File: config.mk
export PLATFORM = ihp-sg13g2
export DESIGN_NAME = io_uart_fifo_port
export DESIGN_NICKNAME = d
export VERILOG_FILES = /design/src/rtl/io_uart_fifo_port_pkg.sv /design/src/rtl/io_sync_fifo.sv /design/src/rtl/io_uart_fifo_port.sv
export SDC_FILE = /design/constraint.sdc
export NUM_CORES = 1
export LEC_CHECK = 0
export BUFFER_PORTS_ARGS = -buffer_cell sg13g2_buf_2
export CAP_MARGIN = 5
export CORE_MARGIN = 24
export CORE_UTILIZATION = 32
export CTS_BUF_LIST = sg13g2_buf_4
export CTS_CLUSTER_DIAMETER = 120
export DETAILED_ROUTE_END_ITERATION = 16
export GPL_TIMING_DRIVEN = 0
export PLACE_DENSITY = 0.6
export SYNTH_ARGS = -nofsm -noshare
export SYNTH_HDL_FRONTEND = slang
export SYNTH_SLANG_ARGS = --single-unit
File: constraint.sdc
create_clock -name clk -period 2.1 [get_ports clk]
set_input_delay 0.42 -clock clk [delete_from_list [all_inputs] [get_ports clk]]
set_output_delay 0.42 -clock clk [all_outputs]
set_load 0.01 [all_outputs]
File: src/rtl/io_uart_fifo_port_pkg.sv
// Shared definitions for the UART FIFO port: register map indices, STAT/CTRL
// bit positions, baud presets and the TX drain state encoding.
package io_uart_fifo_port_pkg;

   // Register indices, added to BASE_ADR to form the word address.
   localparam int IDX_OUTC = 0;
   localparam int IDX_STAT = 1;
   localparam int IDX_TERM = 2;
   localparam int IDX_RXCH = 3;
   localparam int IDX_CTRL = 4;
   localparam int IDX_RXTH = 5;
   localparam int NUM_REGS = 6;

   // STAT bit positions; the two count fields sit in [15:8] and [23:16].
   localparam int STAT_TX_FULL  = 0;
   localparam int STAT_TX_EMPTY = 1;
   localparam int STAT_RX_EMPTY = 2;
   localparam int STAT_TX_OVF   = 3;
   localparam int STAT_RX_OVF   = 4;

   // CTRL bit positions.
   localparam int CTRL_TX_FLUSH = 0;
   localparam int CTRL_RX_FLUSH = 1;
   localparam int CTRL_IRQ_EN   = 2;

   typedef enum logic [1:0] {
      TX_IDLE = 2'd0,
      TX_SEND = 2'd1,
      TX_HOLD = 2'd2
   } tx_state_e;

   // Baud divider term for each init_uart preset.
   function automatic logic [15:0] term_preset(input logic [1:0] sel);
      case (sel)
         2'd0:    return 16'd109;
         2'd1:    return 16'd54;
         2'd2:    return 16'd5208;
         default: return 16'd5000;
      endcase
   endfunction

   // Fit a FIFO count into an 8-bit STAT field; only a 256-deep FIFO
   // that is completely full needs the saturation.
   function automatic logic [7:0] count8(input logic [8:0] cnt);
      return cnt[8] ? 8'hFF : cnt[7:0];
   endfunction

endpackage

File: src/rtl/io_sync_fifo.sv
// Synchronous FIFO with push/pop/flush, full/empty/count status and a
// combinational head output. A push into a full FIFO is accepted only when a
// pop happens in the same cycle; flush overrides both.
module io_sync_fifo #(
   parameter int WIDTH = 8,
   parameter int DEPTH = 16
) (
   input  logic                     clk,
   input  logic                     rst,
   input  logic                     push,
   input  logic                     pop,
   input  logic                     flush,
   input  logic [WIDTH-1:0]         wdata,
   output logic [WIDTH-1:0]         rdata,
   output logic                     full,
   output logic                     empty,
   output logic [$clog2(DEPTH):0]   count
);

   localparam int AW = $clog2(DEPTH);
   localparam int CW = AW + 1;

   logic [WIDTH-1:0] mem_q [DEPTH];
   logic [AW-1:0]    wr_ptr_q, wr_ptr_d;
   logic [AW-1:0]    rd_ptr_q, rd_ptr_d;
   logic [CW-1:0]    count_q, count_d;
   logic             do_push, do_pop;

   assign full  = (count_q == CW'(DEPTH));
   assign empty = (count_q == '0);
   assign count = count_q;
   assign rdata = mem_q[rd_ptr_q];

   // Pointer and occupancy update; pointers wrap naturally (DEPTH is a power of 2).
   always_comb begin
      // NOTE: every output of this block gets a default first, so no path leaves a latch.
      wr_ptr_d = wr_ptr_q;
      rd_ptr_d = rd_ptr_q;
      count_d  = count_q;
      do_pop   = pop & ~empty & ~flush;
      do_push  = push & (~full | do_pop) & ~flush;
      if (flush) begin
         wr_ptr_d = '0;
         rd_ptr_d = '0;
         count_d  = '0;
      end else begin
         if (do_push) wr_ptr_d = wr_ptr_q + AW'(1);
         if (do_pop)  rd_ptr_d = rd_ptr_q + AW'(1);
         case ({do_push, do_pop})
            2'b10:   count_d = count_q + CW'(1);
            2'b01:   count_d = count_q - CW'(1);
            default: count_d = count_q;
         endcase
      end
   end

   // Pointer/count registers.
   always_ff @(posedge clk) begin
      // NOTE: sequential state uses non-blocking assignments so every flop samples pre-edge values.
      if (rst) begin
         wr_ptr_q <= '0;
         rd_ptr_q <= '0;
         count_q  <= '0;
      end else begin
         wr_ptr_q <= wr_ptr_d;
         rd_ptr_q <= rd_ptr_d;
         count_q  <= count_d;
      end
   end

   // Storage array.
   always_ff @(posedge clk) begin
      // NOTE: the array is not reset; entries are only visible after being written.
      if (do_push) mem_q[wr_ptr_q] <= wdata;
   end

endmodule

File: src/rtl/io_uart_fifo_port.sv
// CPU-side UART port: TX/RX FIFOs behind the DMA/IO register window, TX drain
// FSM towards the UART core, baud term register and RX interrupt.
// Optional feature macro: UART_RX_THRESH_EN adds the RXTH register and the
// uart_rx_irq_lvl level interrupt output.
module io_uart_fifo_port
   import io_uart_fifo_port_pkg::*;
#(
   parameter int          TX_DEPTH = 16,
   parameter int          RX_DEPTH = 16,
   parameter logic [13:0] BASE_ADR = 14'h3F00
) (
   input  logic        clk,
   input  logic        rst,
   input  logic        dma_io_we,
   input  logic [13:0] dma_io_wadr,
   input  logic [31:0] dma_io_wdata,
   input  logic [13:0] dma_io_radr,
   input  logic        dma_io_radr_en,
   input  logic [31:0] dma_io_rdata_in,
   output logic [31:0] dma_io_rdata,
   output logic [7:0]  uart_io_char,
   output logic        uart_io_we,
   input  logic        uart_io_full,
   input  logic [1:0]  init_uart,
   output logic [15:0] uart_term,
   input  logic        cpu_run_state,
   input  logic        rout_en,
   input  logic [7:0]  rout,
   output logic        ext_uart_interrpt_1shot
`ifdef UART_RX_THRESH_EN
   ,
   output logic        uart_rx_irq_lvl
`endif
);

   localparam int TCW = $clog2(TX_DEPTH) + 1;
   localparam int RCW = $clog2(RX_DEPTH) + 1;

   logic [NUM_REGS-1:0] wr_sel, rd_sel, sel_q, sel_d;
   logic [31:0]         rd_data_q, rd_data_d, stat;
   logic                tx_push, tx_pop, tx_flush, tx_full, tx_empty;
   logic                rx_push, rx_pop, rx_flush, rx_full, rx_empty;
   logic [7:0]          tx_head, rx_head;
   logic [TCW-1:0]      tx_count;
   logic [RCW-1:0]      rx_count;
   logic                tx_ovf_q, tx_ovf_d, rx_ovf_q, rx_ovf_d;
   logic                rx_irq_en_q, rx_irq_en_d;
   logic [7:0]          last_tx_q, last_tx_d;
   logic [15:0]         term_q, term_d;
   logic [1:0]          init_cnt_q, init_cnt_d;
   tx_state_e           state_q, state_d;
   logic [7:0]          uart_char_q, uart_char_d;
   logic                uart_we_q, uart_we_d;
   logic                unused_wdata;
`ifdef UART_RX_THRESH_EN
   logic [7:0]          rxth_q, rxth_d;
`endif

   assign unused_wdata = ^dma_io_wdata[31:16];

   // Address decode for both bus directions.
   always_comb begin
      wr_sel = '0;
      rd_sel = '0;
      for (int i = 0; i < NUM_REGS; i++) begin
         wr_sel[i] = dma_io_we      & (dma_io_wadr == BASE_ADR + 14'(i));
         rd_sel[i] = dma_io_radr_en & (dma_io_radr == BASE_ADR + 14'(i));
      end
`ifndef UART_RX_THRESH_EN
      wr_sel[IDX_RXTH] = 1'b0;
      rd_sel[IDX_RXTH] = 1'b0;
`endif
   end

   assign tx_push = wr_sel[IDX_OUTC];
   assign rx_push = cpu_run_state & rout_en;
   assign rx_pop  = rd_sel[IDX_RXCH];

   io_sync_fifo #(.WIDTH(8), .DEPTH(TX_DEPTH)) u_tx_fifo (
      .clk   (clk),
      .rst   (rst),
      .push  (tx_push),
      .pop   (tx_pop),
      .flush (tx_flush),
      .wdata (dma_io_wdata[7:0]),
      .rdata (tx_head),
      .full  (tx_full),
      .empty (tx_empty),
      .count (tx_count)
   );

   io_sync_fifo #(.WIDTH(8), .DEPTH(RX_DEPTH)) u_rx_fifo (
      .clk   (clk),
      .rst   (rst),
      .push  (rx_push),
      .pop   (rx_pop),
      .flush (rx_flush),
      .wdata (rout),
      .rdata (rx_head),
      .full  (rx_full),
      .empty (rx_empty),
      .count (rx_count)
   );

   // Control/status next-state: flushes, overflow flags, CTRL, TERM, last TX char.
   always_comb begin
      tx_flush    = wr_sel[IDX_CTRL] & dma_io_wdata[CTRL_TX_FLUSH];
      rx_flush    = wr_sel[IDX_CTRL] & dma_io_wdata[CTRL_RX_FLUSH];
      // A set in the same cycle as a STAT read wins over the clear.
      tx_ovf_d    = (tx_push & tx_full & ~tx_pop & ~tx_flush)
                  | (tx_ovf_q & ~rd_sel[IDX_STAT]);
      rx_ovf_d    = (rx_push & rx_full & ~(rx_pop & ~rx_empty) & ~rx_flush)
                  | (rx_ovf_q & ~rd_sel[IDX_STAT]);
      rx_irq_en_d = wr_sel[IDX_CTRL] ? dma_io_wdata[CTRL_IRQ_EN] : rx_irq_en_q;
      last_tx_d   = (tx_push & (~tx_full | tx_pop) & ~tx_flush) ? dma_io_wdata[7:0] : last_tx_q;
      init_cnt_d  = (init_cnt_q == 2'd2) ? init_cnt_q : init_cnt_q + 2'd1;
      term_d      = term_q;
      if (init_cnt_q == 2'd1) term_d = term_preset(init_uart);
      if (wr_sel[IDX_TERM])   term_d = dma_io_wdata[15:0];
`ifdef UART_RX_THRESH_EN
      rxth_d      = wr_sel[IDX_RXTH] ? dma_io_wdata[7:0] : rxth_q;
`endif
   end

   // Control/status registers.
   always_ff @(posedge clk) begin
      if (rst) begin
         tx_ovf_q    <= 1'b0;
         rx_ovf_q    <= 1'b0;
         rx_irq_en_q <= 1'b0;
         last_tx_q   <= '0;
         init_cnt_q  <= '0;
         term_q      <= '0;
`ifdef UART_RX_THRESH_EN
         rxth_q      <= 8'd1;
`endif
      end else begin
         tx_ovf_q    <= tx_ovf_d;
         rx_ovf_q    <= rx_ovf_d;
         rx_irq_en_q <= rx_irq_en_d;
         last_tx_q   <= last_tx_d;
         init_cnt_q  <= init_cnt_d;
         term_q      <= term_d;
`ifdef UART_RX_THRESH_EN
         rxth_q      <= rxth_d;
`endif
      end
   end

   // TX drain decisions: the pop and the char capture happen on entry to SEND,
   // HOLD gives the core one cycle to raise uart_io_full.
   always_comb begin
      state_d     = state_q;
      uart_char_d = uart_char_q;
      uart_we_d   = 1'b0;
      tx_pop      = 1'b0;
      case (state_q)
         TX_IDLE: begin
            if (~tx_empty & ~uart_io_full & ~tx_flush) begin
               tx_pop      = 1'b1;
               uart_char_d = tx_head;
               uart_we_d   = 1'b1;
               state_d     = TX_SEND;
            end
         end
         TX_SEND: state_d = TX_HOLD;
         TX_HOLD: state_d = TX_IDLE;
         default: state_d = TX_IDLE;
      endcase
   end

   // TX drain FSM state and registered outputs.
   always_ff @(posedge clk) begin
      if (rst) begin
         state_q     <= TX_IDLE;
         uart_char_q <= '0;
         uart_we_q   <= 1'b0;
      end else begin
         state_q     <= state_d;
         uart_char_q <= uart_char_d;
         uart_we_q   <= uart_we_d;
      end
   end

   // Read mux: capture the addressed register on the strobe cycle.
   always_comb begin
      stat                 = '0;
      stat[STAT_TX_FULL]   = tx_full;
      stat[STAT_TX_EMPTY]  = tx_empty;
      stat[STAT_RX_EMPTY]  = rx_empty;
      stat[STAT_TX_OVF]    = tx_ovf_q;
      stat[STAT_RX_OVF]    = rx_ovf_q;
      stat[15:8]           = count8(9'(tx_count));
      stat[23:16]          = count8(9'(rx_count));
      sel_d                = rd_sel;
      rd_data_d            = '0;
      if (rd_sel[IDX_OUTC]) rd_data_d = {24'd0, last_tx_q};
      if (rd_sel[IDX_STAT]) rd_data_d = stat;
      if (rd_sel[IDX_TERM]) rd_data_d = {16'd0, term_q};
      if (rd_sel[IDX_RXCH]) rd_data_d = {22'd0, rx_ovf_q, ~rx_empty, rx_empty ? 8'd0 : rx_head};
      if (rd_sel[IDX_CTRL]) rd_data_d = {29'd0, rx_irq_en_q, 2'b00};
`ifdef UART_RX_THRESH_EN
      if (rd_sel[IDX_RXTH]) rd_data_d = {24'd0, rxth_q};
`endif
   end

   // Read data/select registers; an empty select passes the daisy chain through.
   always_ff @(posedge clk) begin
      if (rst) begin
         sel_q     <= '0;
         rd_data_q <= '0;
      end else begin
         sel_q     <= sel_d;
         rd_data_q <= rd_data_d;
      end
   end

   assign dma_io_rdata            = (|sel_q) ? rd_data_q : dma_io_rdata_in;
   assign uart_io_char            = uart_char_q;
   assign uart_io_we              = uart_we_q;
   assign uart_term               = term_q;
   assign ext_uart_interrpt_1shot = cpu_run_state & rout_en & rx_irq_en_q;
`ifdef UART_RX_THRESH_EN
   assign uart_rx_irq_lvl = rx_irq_en_q & (rxth_q != 8'd0) & (9'(rx_count) >= 9'(rxth_q));
`endif

endmodule
==> results of run 1 <==
layer usage:
metal | track usage | up-vias | part of all wire
Metal5 | 0 | - | 0.00032
Metal3 | 0.1203 | 129 | 0.50
Metal1 | - | 5958 | -
Metal4 | 0.0001926 | 3 | 0.012
Metal2 | 0.1438 | 5324 | 0.49
power by group:
part           internal [mW]  switching, mW  total [mW]
Sequential              9.29         0.0786        9.37
Clock                   1.01           1.53        2.54
Combinational          0.974          0.727        1.70
critical path, delay by kind of cell:
family,cells,cell delay [ns]
muxes,1,0.14
buffers and inverters,10,1.04
and+or+nand+nor,5,0.78
final timing paths:
kind                                          from                endpoint  slack, ns  depth (start not counted)
worst max register to register            register            rd_data_q[6]       0.14                          7
worst min-delay path                dma_io_radr[0]                sel_q[0]       0.12                          2
worst min register to register  u_rx_fifo.count[4]           rd_data_q[20]       0.29                          1
worst max-delay path                dma_io_wadr[6]  u_rx_fifo.mem_q[15][3]       0.05                         16
layout make-up:
| cell class | instances | share of cell area |
|---|---|---|
| tie cells | 352 | 0.06994 |
| clock buffers | 57 | 0.02265 |
| clock inverters | 3 | 0.0007948 |
| repair buffers | 209 | 0.05002 |
| multi-input cells | 792 | 0.3397 |
| flip-flops and latches | 352 | 0.4721 |
| inverters | 11 | 0.001639 |
| plain buffers | 147 | 0.04321 |
metrics by stage:
step	instance area, um^2	utilization
5_1_grt	36530	0.3771
6_report	36530	0.3771
3_5_place_dp	35540	0.3669
2_1_floorplan	33800	-
3_3_place_gp	35000	0.3614
4_1_cts	36460	0.3764
state kept, by name, indices dropped and copies added, names as in the netlist, named ones only:
name / cells
u_rx_fifo.rd_ptr_q: 4
rx_irq_en_q: 1
tx_ovf_q: 1
u_rx_fifo.count: 5
uart_term: 16
rx_ovf_q: 1
uart_io_we: 1
uart_io_char: 8
init_cnt_q: 2
u_rx_fifo.mem_q: 128
rd_data_q: 21
u_tx_fifo.mem_q: 128
last_tx_q: 8
state_q: 2
u_tx_fifo.rd_ptr_q: 4
u_tx_fifo.wr_ptr_q: 4
sel_q: 5
u_tx_fifo.count: 5
u_rx_fifo.wr_ptr_q: 4
what timing repair did:
action,4_1_cts,5_1_grt
endpoints found under the setup margin,159,116
resized for setup,18,10
cloned,0,0
setup buffers,1,1
pin swaps,1,3
cells in the mapped netlist:
master	number	area, um^2
nor3_2	11	179.6
xor2_1	9	130.6
nor4_2	7	152.4
buf_16	1	45.36
or2_1	3	27.22
buf_1	94	682.2
buf_4	17	246.8
nand3_1	25	226.8
a221oi_1	7	101.6
and2_1	40	362.9
and4_1	7	101.6
nor3_1	19	172.4
nor4_1	10	108.9
dfrbpq_1	352	17240
mux4_1	80	3048
nor2_1	62	450.0
and3_1	6	76.20
or3_1	4	50.80
a22oi_1	14	151.9
nand4_1	32	348.4
a21o_2	1	14.52
nand2_1	55	399.2
tiehi	1	7.258
inv_1	11	59.88
xnor2_1	3	43.55
nand2b_1	14	127.0
nor2b_1	7	63.50
a21oi_1	47	426.4
o21ai_1	34	308.4
mux2_1	288	5225
buf_2	17	154.2
buf_8	18	424.6
nand3b_1	5	63.50
or4_1	2	29.03
cells by family (layout without fill, tap and decap cells):
| kind of cell | Yosys count | in the layout | synth area share |
|---|---|---|---|
| buf+inv | 158 | 427 | 0.05161 |
| other cells | 1 | 352 | 0.0002322 |
| mux | 368 | 368 | 0.2647 |
| xor+xnor | 12 | 12 | 0.005573 |
| compound gates | 103 | 103 | 0.03209 |
| simple gates | 309 | 309 | 0.09405 |
| flops | 352 | 352 | 0.5517 |
==> metrics.txt, run 1 <==
status completed; Inst Count DP between 1,500 and 2,000; Die H 360.5 um; Max Cap Violations 0; core area approximately 0.097 mm^2; setup ws final 0.04630 ns; pins over their fanout limit 0; # rows 82; Worst Hold Class input pin to register; antenna cells 0; Boundary Pins ~170; Metal2 wire length 32,440 um; Final Max Tran Viols 0; Worst-Skew Late Latency between 0.4 and 0.5 ns; part of the cycle the worst path needs 0.9780; Initial Utilization 0.3227; final setup violating endpoints 0; RSZ-0062 raised after global routing no; WHS between 0.1 and 0.15 ns; CP startpoint kind input pin; Final nets between 2,000 and 2,500; layout cell share with drive strength beyond 1 0.1451; Via density between 5 and 6; most frequent CP cell buf_4; largest net degree at the start of global routing 11; fmax slightly below 500 MHz; Cell Chain, Critical Path buf_2 -> nor4_2 -> and4_1 -> buf_8 -> buf_2 -> nand4_1 -> buf_2 -> buf_4 -> nand3_1 -> buf_4 -> buf_4 -> buf_16 -> buf_4 -> nor3_2 -> buf_8 -> mux2_1; Antenna Nets Post-Route 0; Required @ worst endpoint between 2 and 2.5 ns; Worst Clk Skew 0.02493 ns; hold violation count in the final report 0; clock buffer depth 3; # Taps 0; DR DRC count 0; Starting DRT DRC Count ~470; layout filler cell count 5,916; pre-CTS WS -0.9028 ns; Slowest-stage cell, CP nand4_1; DP HPWL about 52,000 um; I/O Buffers about 130; CTS root buf buf_4; first drt pass iteration count 4; Metal4 Wirelength between 700 and 800 um; crit end category register; vias in the first global route approximately 12,000; Post-Syn Area about 0.031 mm^2; global-route wire length before repair slightly below 100,000 um; Syn-to-layout area delta 16.87%; Pleak 3943 nW; CTS tree built; library cells used by synthesis 34; Reg clk slew, reported paths around 0.050 ns; WP data arrival 2.38 ns; Die Wd between 300 and 400 um; Final Instance Count excl. Fillers between 1,500 and 2,000; CTS HTree Levels 3; crit-path max cell delay around 0.30 ns; post-synthesis cell count between 1,000 and 1,500; synth warn 1; CTS sink count approximately 350; crit path kind input pin to register; Metal3 WL post-DR about 33,000 um; Tightest Pin Transition just over 0.5 ns; all-layer global routing usage 0.06563; Tmin final 2.054 ns; Post-CTS Hold Fix Bufs 0; RD Place Congestion 0.5827; Peak VDD IR 0.009877 V; PD cells about 370 mW/mm^2; number of CTS-inserted buffers 54; Post-Route Setup TNS 0 ns; multi-input logic area between 0.01 and 0.015 mm^2; Slew HR 0.7971; crit-path max FO 8; Total Wirelength approximately 67,000 um; initial antenna violation count 0; Die ar. roughly 0.13 mm^2; most frequent cells in the layout dfrbpq_1 (352), tiehi (352), mux2_1 (288), buf_1 (157), buf_2 (155); FF+latch count, synth approximately 350; via count 11,410; Synth Area per Inst 23.99 um^2; post-synthesis sequential area ratio 0.5517; total grt overflow 0; total chip power ~14 mW; WL/cell 34.66 um; flip-flop and latch area approximately 0.017 mm^2
Note: power is estimated with default switching activity, not from simulation.
==> run 2, diff against run 1 <==
--- a/config.mk
+++ b/config.mk
@@ -9,7 +9,7 @@
 export CAP_MARGIN = 5
 export CORE_MARGIN = 24
 export CORE_UTILIZATION = 32
-export CTS_BUF_LIST = sg13g2_buf_4
+export CTS_BUF_LIST = sg13g2_buf_4 sg13g2_buf_8
 export CTS_CLUSTER_DIAMETER = 120
 export DETAILED_ROUTE_END_ITERATION = 16
 export GPL_TIMING_DRIVEN = 0
==> metrics.txt, run 2 (synthesis gave the netlist of run 1 again) <==
WP data arrival 2.19 ns (-0.19 ns); Hold Startpoint dma_io_radr[0]; flip-flop and latch area 0.01724 mm^2 (unchanged); CTS root buf buf_8; Total Wirelength 66,680 um (about the same); core area 0.09686 mm^2 (unchanged); Syn-to-layout area delta 18.40%; vias in the first global route 12,310 (+0.13%); CP startpoint kind input pin; part of the cycle the worst path needs 0.9500 (-0.02796); final setup violating endpoints 0 (unchanged); I/O Buffers 132 (unchanged); all-layer global routing usage 0.06577 (+0.0001429); global-route wire length before repair 97,430 um (+0.20%); sequential power share 0.635 (-0.053); PD cells 400.9 mW/mm^2 (+7.6%); Inst Count DP 1,860 (unchanged); Antenna Nets Post-Route 0 (unchanged); Tightest Pin Transition 0.4962 ns (-0.01268 ns); Final Max Tran Viols 0 (unchanged); biggest regs u_rx_fifo.mem_q x128, u_tx_fifo.mem_q x128, rd_data_q x21; r2r setup slk 0.11 ns (-0.03 ns); most frequent cells in the layout dfrbpq_1 (352), tiehi (352), mux2_1 (288), buf_1 (159), buf_2 (157); layout cell share with drive strength beyond 1 0.1435 (-0.001560); crit-path max FO 8 (unchanged); Initial Utilization 0.3227 (unchanged); Die H 360.5 um (unchanged); number of CTS-inserted buffers 54 (unchanged); Post-CTS Hold Fix Bufs 0 (unchanged); layout filler cell count 5,869 (-0.79%); Starting DRT DRC Count 473 (+1.1%); initial antenna violation count 0 (unchanged); first drt pass iteration count 5 (+1); Reg-to-Reg End rd_data_q[7]; largest net degree at the start of global routing 11 (unchanged); combinational share of power 0.115 (-0.010); crit path kind input pin to register; crit path to u_rx_fifo.mem_q[15][3]; via count 11,350 (-0.60%); pre-CTS WS -0.9028 ns (unchanged); RD Place Congestion 0.5827 (unchanged); Max Cap Violations 0 (unchanged); Peak VDD IR 0.007039 V (-29%); Final Instance Count excl. Fillers 1,923 (unchanged); DP HPWL 51,910 um (unchanged); DR DRC count 0 (unchanged); CTS HTree Levels 3 (unchanged); clock buffer depth 3 (unchanged); Die ar. 0.1300 mm^2 (unchanged); status completed; pins over their fanout limit 0 (unchanged); Reg clk slew, reported paths 0.03 ns (-0.02 ns); Worst Hold Class input pin to register; switch share 0.1687 (-0.002467); Worst-Skew Late Latency 0.32 ns (-0.14 ns); # rows 82 (unchanged); Sw Pwr 2.503 mW (+7.4%); setup ws final 0.1050 ns (+0.05871 ns); Worst Clk Skew 0.01125 ns (-0.01368 ns); # Taps 0 (unchanged); worst setup path startpoint dma_io_wadr[5]; total grt overflow 0 (unchanged); antenna cells 0 (unchanged); total chip power 14.84 mW (+9.0%); R2R depth 7 (unchanged); crit end category register; CTS tree built; Util after Layout 0.3821 (+0.004945); hold violation count in the final report 0 (unchanged); WL/cell 34.67 um (about the same); Die Wd 360.5 um (unchanged); Final nets 2,028 (unchanged); multi-input logic area 0.01240 mm^2 (about the same); Required @ worst endpoint 2.29 ns (-0.14 ns); Slew HR 0.8021 (+0.005057); internal power 12.33 mW (+9.3%); fraction of power consumed by the clock network 0.250 (+0.063); Via density 5.900 (-0.60%); Boundary Pins 167 (unchanged); Tmin final 1.995 ns (-0.05871 ns); fmax 501.3 MHz (+2.9%); CTS sink count 352 (unchanged); Pleak 3934 nW (-0.23%)
[run 2: changes by cell type in the layout (fill, tap and decap cells not counted)]
cell	before	now
nor2b_2	1	0
nor2b_1	6	7
buf_4	79	19
buf_1	157	159
buf_8	21	77
buf_2	155	157
[run 2: layer usage]
layer	track usage	wire length, um
Metal2	0.1445	32620
Metal3	0.1204	33320
Metal4	0	738
Metal5	0	0
[run 2: how the worst min path moves through the flow]
stage	end	slack [ns]	cells past startpoint
finish	sel_q[0]	0.25	2
global route	sel_q[0]	0.18	2
CTS	sel_q[0]	0.20	2
detailed placement	rd_data_q[20]	0.27	1
global placement	init_cnt_q[0]	0.27	1
floorplan	init_cnt_q[0]	0.26	1
[run 2: what timing repair did]
| item | 4_1_cts | 5_1_grt |
|---|---|---|
| gates cloned | 0 | 0 |
| pin swaps | 2 | 5 |
| gates resized for setup | 16 | 6 |
| setup endpoints to repair | 178 | 127 |
| setup buffers | 1 | 2 |
[run 2: cell type report]
class | instances | area share
clock buffer | 57 | 0.03633
multi-input combinational | 792 | 0.3352
tie | 352 | 0.06903
sequential | 352 | 0.4660
inverter | 11 | 0.001618
timing repair buffer | 210 | 0.04942
buffer | 146 | 0.04167
clock inverter | 3 | 0.0007845
[run 2: power by group through the flow]
| stage | Sequential [mW] | Clock, mW | Combinational, mW |
|---|---|---|---|
| floorplan | 9.49 | 0 | 1.28 |
| global placement | 9.51 | 0 | 1.62 |
| detailed placement | 9.52 | 0 | 1.70 |
| CTS | 9.42 | 3.77 | 1.70 |
| global route | 9.43 | 4.01 | 1.81 |
| finish | 9.42 | 3.71 | 1.71 |
[run 2: per-stage QoR]
stage / cell area, um^2 / TNS, ns / hold slack [ns]
finish: 37010 / 0 / 0.2473
global route: 37010 / -0.002186 / 0.1775
floorplan: 33800 / 0 / 0.2571
detailed placement: 35540 / -126.77 / 0.2741
global placement: 35000 / -9.230 / 0.2720
CTS: 36980 / 0 / 0.1961
[run 2: worst max-delay path, stage by stage]
cell and delay (ns):
buf_2 0.06, nor4_2 0.15, and4_1 0.20, buf_8 0.08, buf_4 0.10, nand4_1 0.25, buf_2 0.15, buf_4 0.10
nand3_1 0.09, buf_8 0.12, buf_16 0.07, buf_8 0.08, nor3_2 0.06, buf_8 0.11, mux2_1 0.14
==> run 3, diff against run 2 <==
--- a/config.mk
+++ b/config.mk
@@ -14,6 +14,7 @@
 export DETAILED_ROUTE_END_ITERATION = 16
 export GPL_TIMING_DRIVEN = 0
 export PLACE_DENSITY = 0.6
+export REMOVE_ABC_BUFFERS = 1
 export SYNTH_ARGS = -nofsm -noshare
 export SYNTH_HDL_FRONTEND = slang
 export SYNTH_SLANG_ARGS = --single-unit
==> metrics.txt, run 3 (synthesis gave the netlist of run 1 again) <==
DP HPWL 47,600 um (-8.3%); CTS root buf buf_8; # rows 82 (unchanged); Tightest Pin Transition 0.4561 ns (-0.04010 ns); Tmin final 2.100 ns (+0.1051 ns); crit end category register; Initial Utilization 0.3227 (unchanged); biggest regs u_rx_fifo.mem_q x128, u_tx_fifo.mem_q x128, rd_data_q x21; CTS sink count 352 (unchanged); Peak VDD IR 0.007562 V (+7.4%); Boundary Pins 167 (unchanged); Final Max Tran Viols 0 (unchanged); layout filler cell count 5,843 (-0.44%); RD Place Congestion 0.5498 (-5.6%); Required @ worst endpoint 2.16 ns (-0.13 ns); pins over their fanout limit 0 (unchanged); Metal2 wire length 30,860 um (-5.4%); Pleak 3969 nW (+0.88%); via count 11,170 (-1.5%); Final nets 1,977 (-2.5%); crit-path max FO 8 (unchanged); I/O Buffers 150 (+14%); antenna cells 0 (unchanged); Slew HR 0.8181 (+0.01599); WP data arrival 2.16 ns (-0.03 ns); Starting DRT DRC Count 405 (-14%); total grt overflow 0 (unchanged); WL/cell 33.44 um (-3.6%); initial antenna violation count 0 (unchanged); Via density 5.975 (+1.3%); global-route wire length before repair 93,770 um (-3.8%); flip-flop and latch area 0.01724 mm^2 (unchanged); Final Instance Count excl. Fillers 1,870 (-2.8%); hold violation count in the final report 0 (unchanged); PD cells 404.4 mW/mm^2 (+0.86%); # Taps 0 (unchanged); vias in the first global route 12,320 (+0.016%); violated checks negative setup slack; fmax 476.2 MHz (-5.0%); Worst Clk Skew 0.01731 ns (+0.006056 ns); WHS 0.2805 ns (+0.03318 ns); Hold Path Stages 1 (-1); clock buffer depth 3 (unchanged); Die Wd 360.5 um (unchanged); Metal3 WL post-DR 30,910 um (-7.2%); Syn-to-layout area delta 17.04%; part of the cycle the worst path needs 1.000 (+0.05007); status complete, but fails checks; total chip power 14.79 mW (-0.30%); RSZ-0062 raised after global routing no; r2r setup slk 0.18 ns (+0.07 ns); design area 0.03658 mm^2 (-1.1%); crit path kind input pin to register; CTS HTree Levels 3 (unchanged); Max Cap Violations 0 (unchanged); CTS tree built; setup ws final -0.0001346 ns (-0.1051 ns); Antenna Nets Post-Route 0 (unchanged); Total Wirelength 62,530 um (-6.2%); multi-input logic area 0.01243 mm^2 (+0.20%); top layer in use Metal4; layout cell share with drive strength beyond 1 0.1508 (+0.007276); DR DRC count 0 (unchanged); core area 0.09686 mm^2 (unchanged); R2R depth 10 (+3); Metal4 Wirelength 763 um (+3.4%); Worst Hold Class register to register; first drt pass iteration count 5 (unchanged); Die H 360.5 um (unchanged); final setup violating endpoints 1 (+1); Die ar. 0.1300 mm^2 (unchanged); number of CTS-inserted buffers 53 (-1.9%); most frequent cells in the layout dfrbpq_1 (352), tiehi (352), mux2_1 (288), buf_2 (163), buf_1 (107); Worst-Skew Late Latency 0.32 ns (about the same); Reg clk slew, reported paths 0.03 ns (about the same); all-layer global routing usage 0.06196 (-0.003808); largest net degree at the start of global routing 9 (-2); DP Area 0.03447 mm^2 (-3.0%); CP startpoint kind input pin; Inst Count DP 1,775 (-4.6%)
==> run 3: cell type report <==
type                    instances  area share
tie cells                     352     0.06983
multi-input cells             792      0.3397
inverters                      11    0.001637
repair buffers                306     0.08065
flip-flops and latches        352      0.4714
clock buffers                  57     0.03675
==> run 3: report_power, final <==
group          internal [mW]  switching (mW)  total [mW]
Clock                   2.00            1.71        3.71
Sequential              9.34           0.106        9.45
Combinational          0.938           0.693        1.63
Total                   12.3            2.51        14.8
==> run 3: worst paths after layout <==
path,from,endpoint
max,dma_io_radr[9],rd_data_q[6]
min,u_rx_fifo.count[3],rd_data_q[19]
max reg2reg,u_tx_fifo.count[0],u_tx_fifo.mem_q[0][5]
min reg2reg,u_rx_fifo.count[3],rd_data_q[19]
==> run 3: critical path: stages <==
cell	delay, ns
buf_2	0.05
nand4_1	0.13
nor4_2	0.15
buf_2	0.13
nand3b_1	0.18
or2_1	0.18
buf_1	0.18
buf_2	0.18
nand2b_1	0.17
o21ai_1	0.40
==> run 3: layer usage <==
metal / track usage / vias to the layer above
Metal5: 0 / -
Metal3: 0.1115 / 135
Metal4: 0.0007384 / 0
Metal2: 0.1378 / 5170
Metal1: - / 5868
==> run 3: through the flow <==
stage,util,TNS (ns),worst slack [ns]
2_1_floorplan,-,-80.40,-0.4552
3_3_place_gp,0.3470,-336.60,-1.449
3_5_place_dp,0.3559,-180.67,-1.022
4_1_cts,0.3771,0,0.007828
5_1_grt,0.3777,0,0.004803
6_report,0.3777,-0.0001346,-0.0001346
==> run 3: what timing repair did <==
action,in CTS,in global routing
resized for setup,17,11
hold buffers,0,0
pin swaps,20,5
setup buffers,36,2
endpoints found under the setup margin,286,251
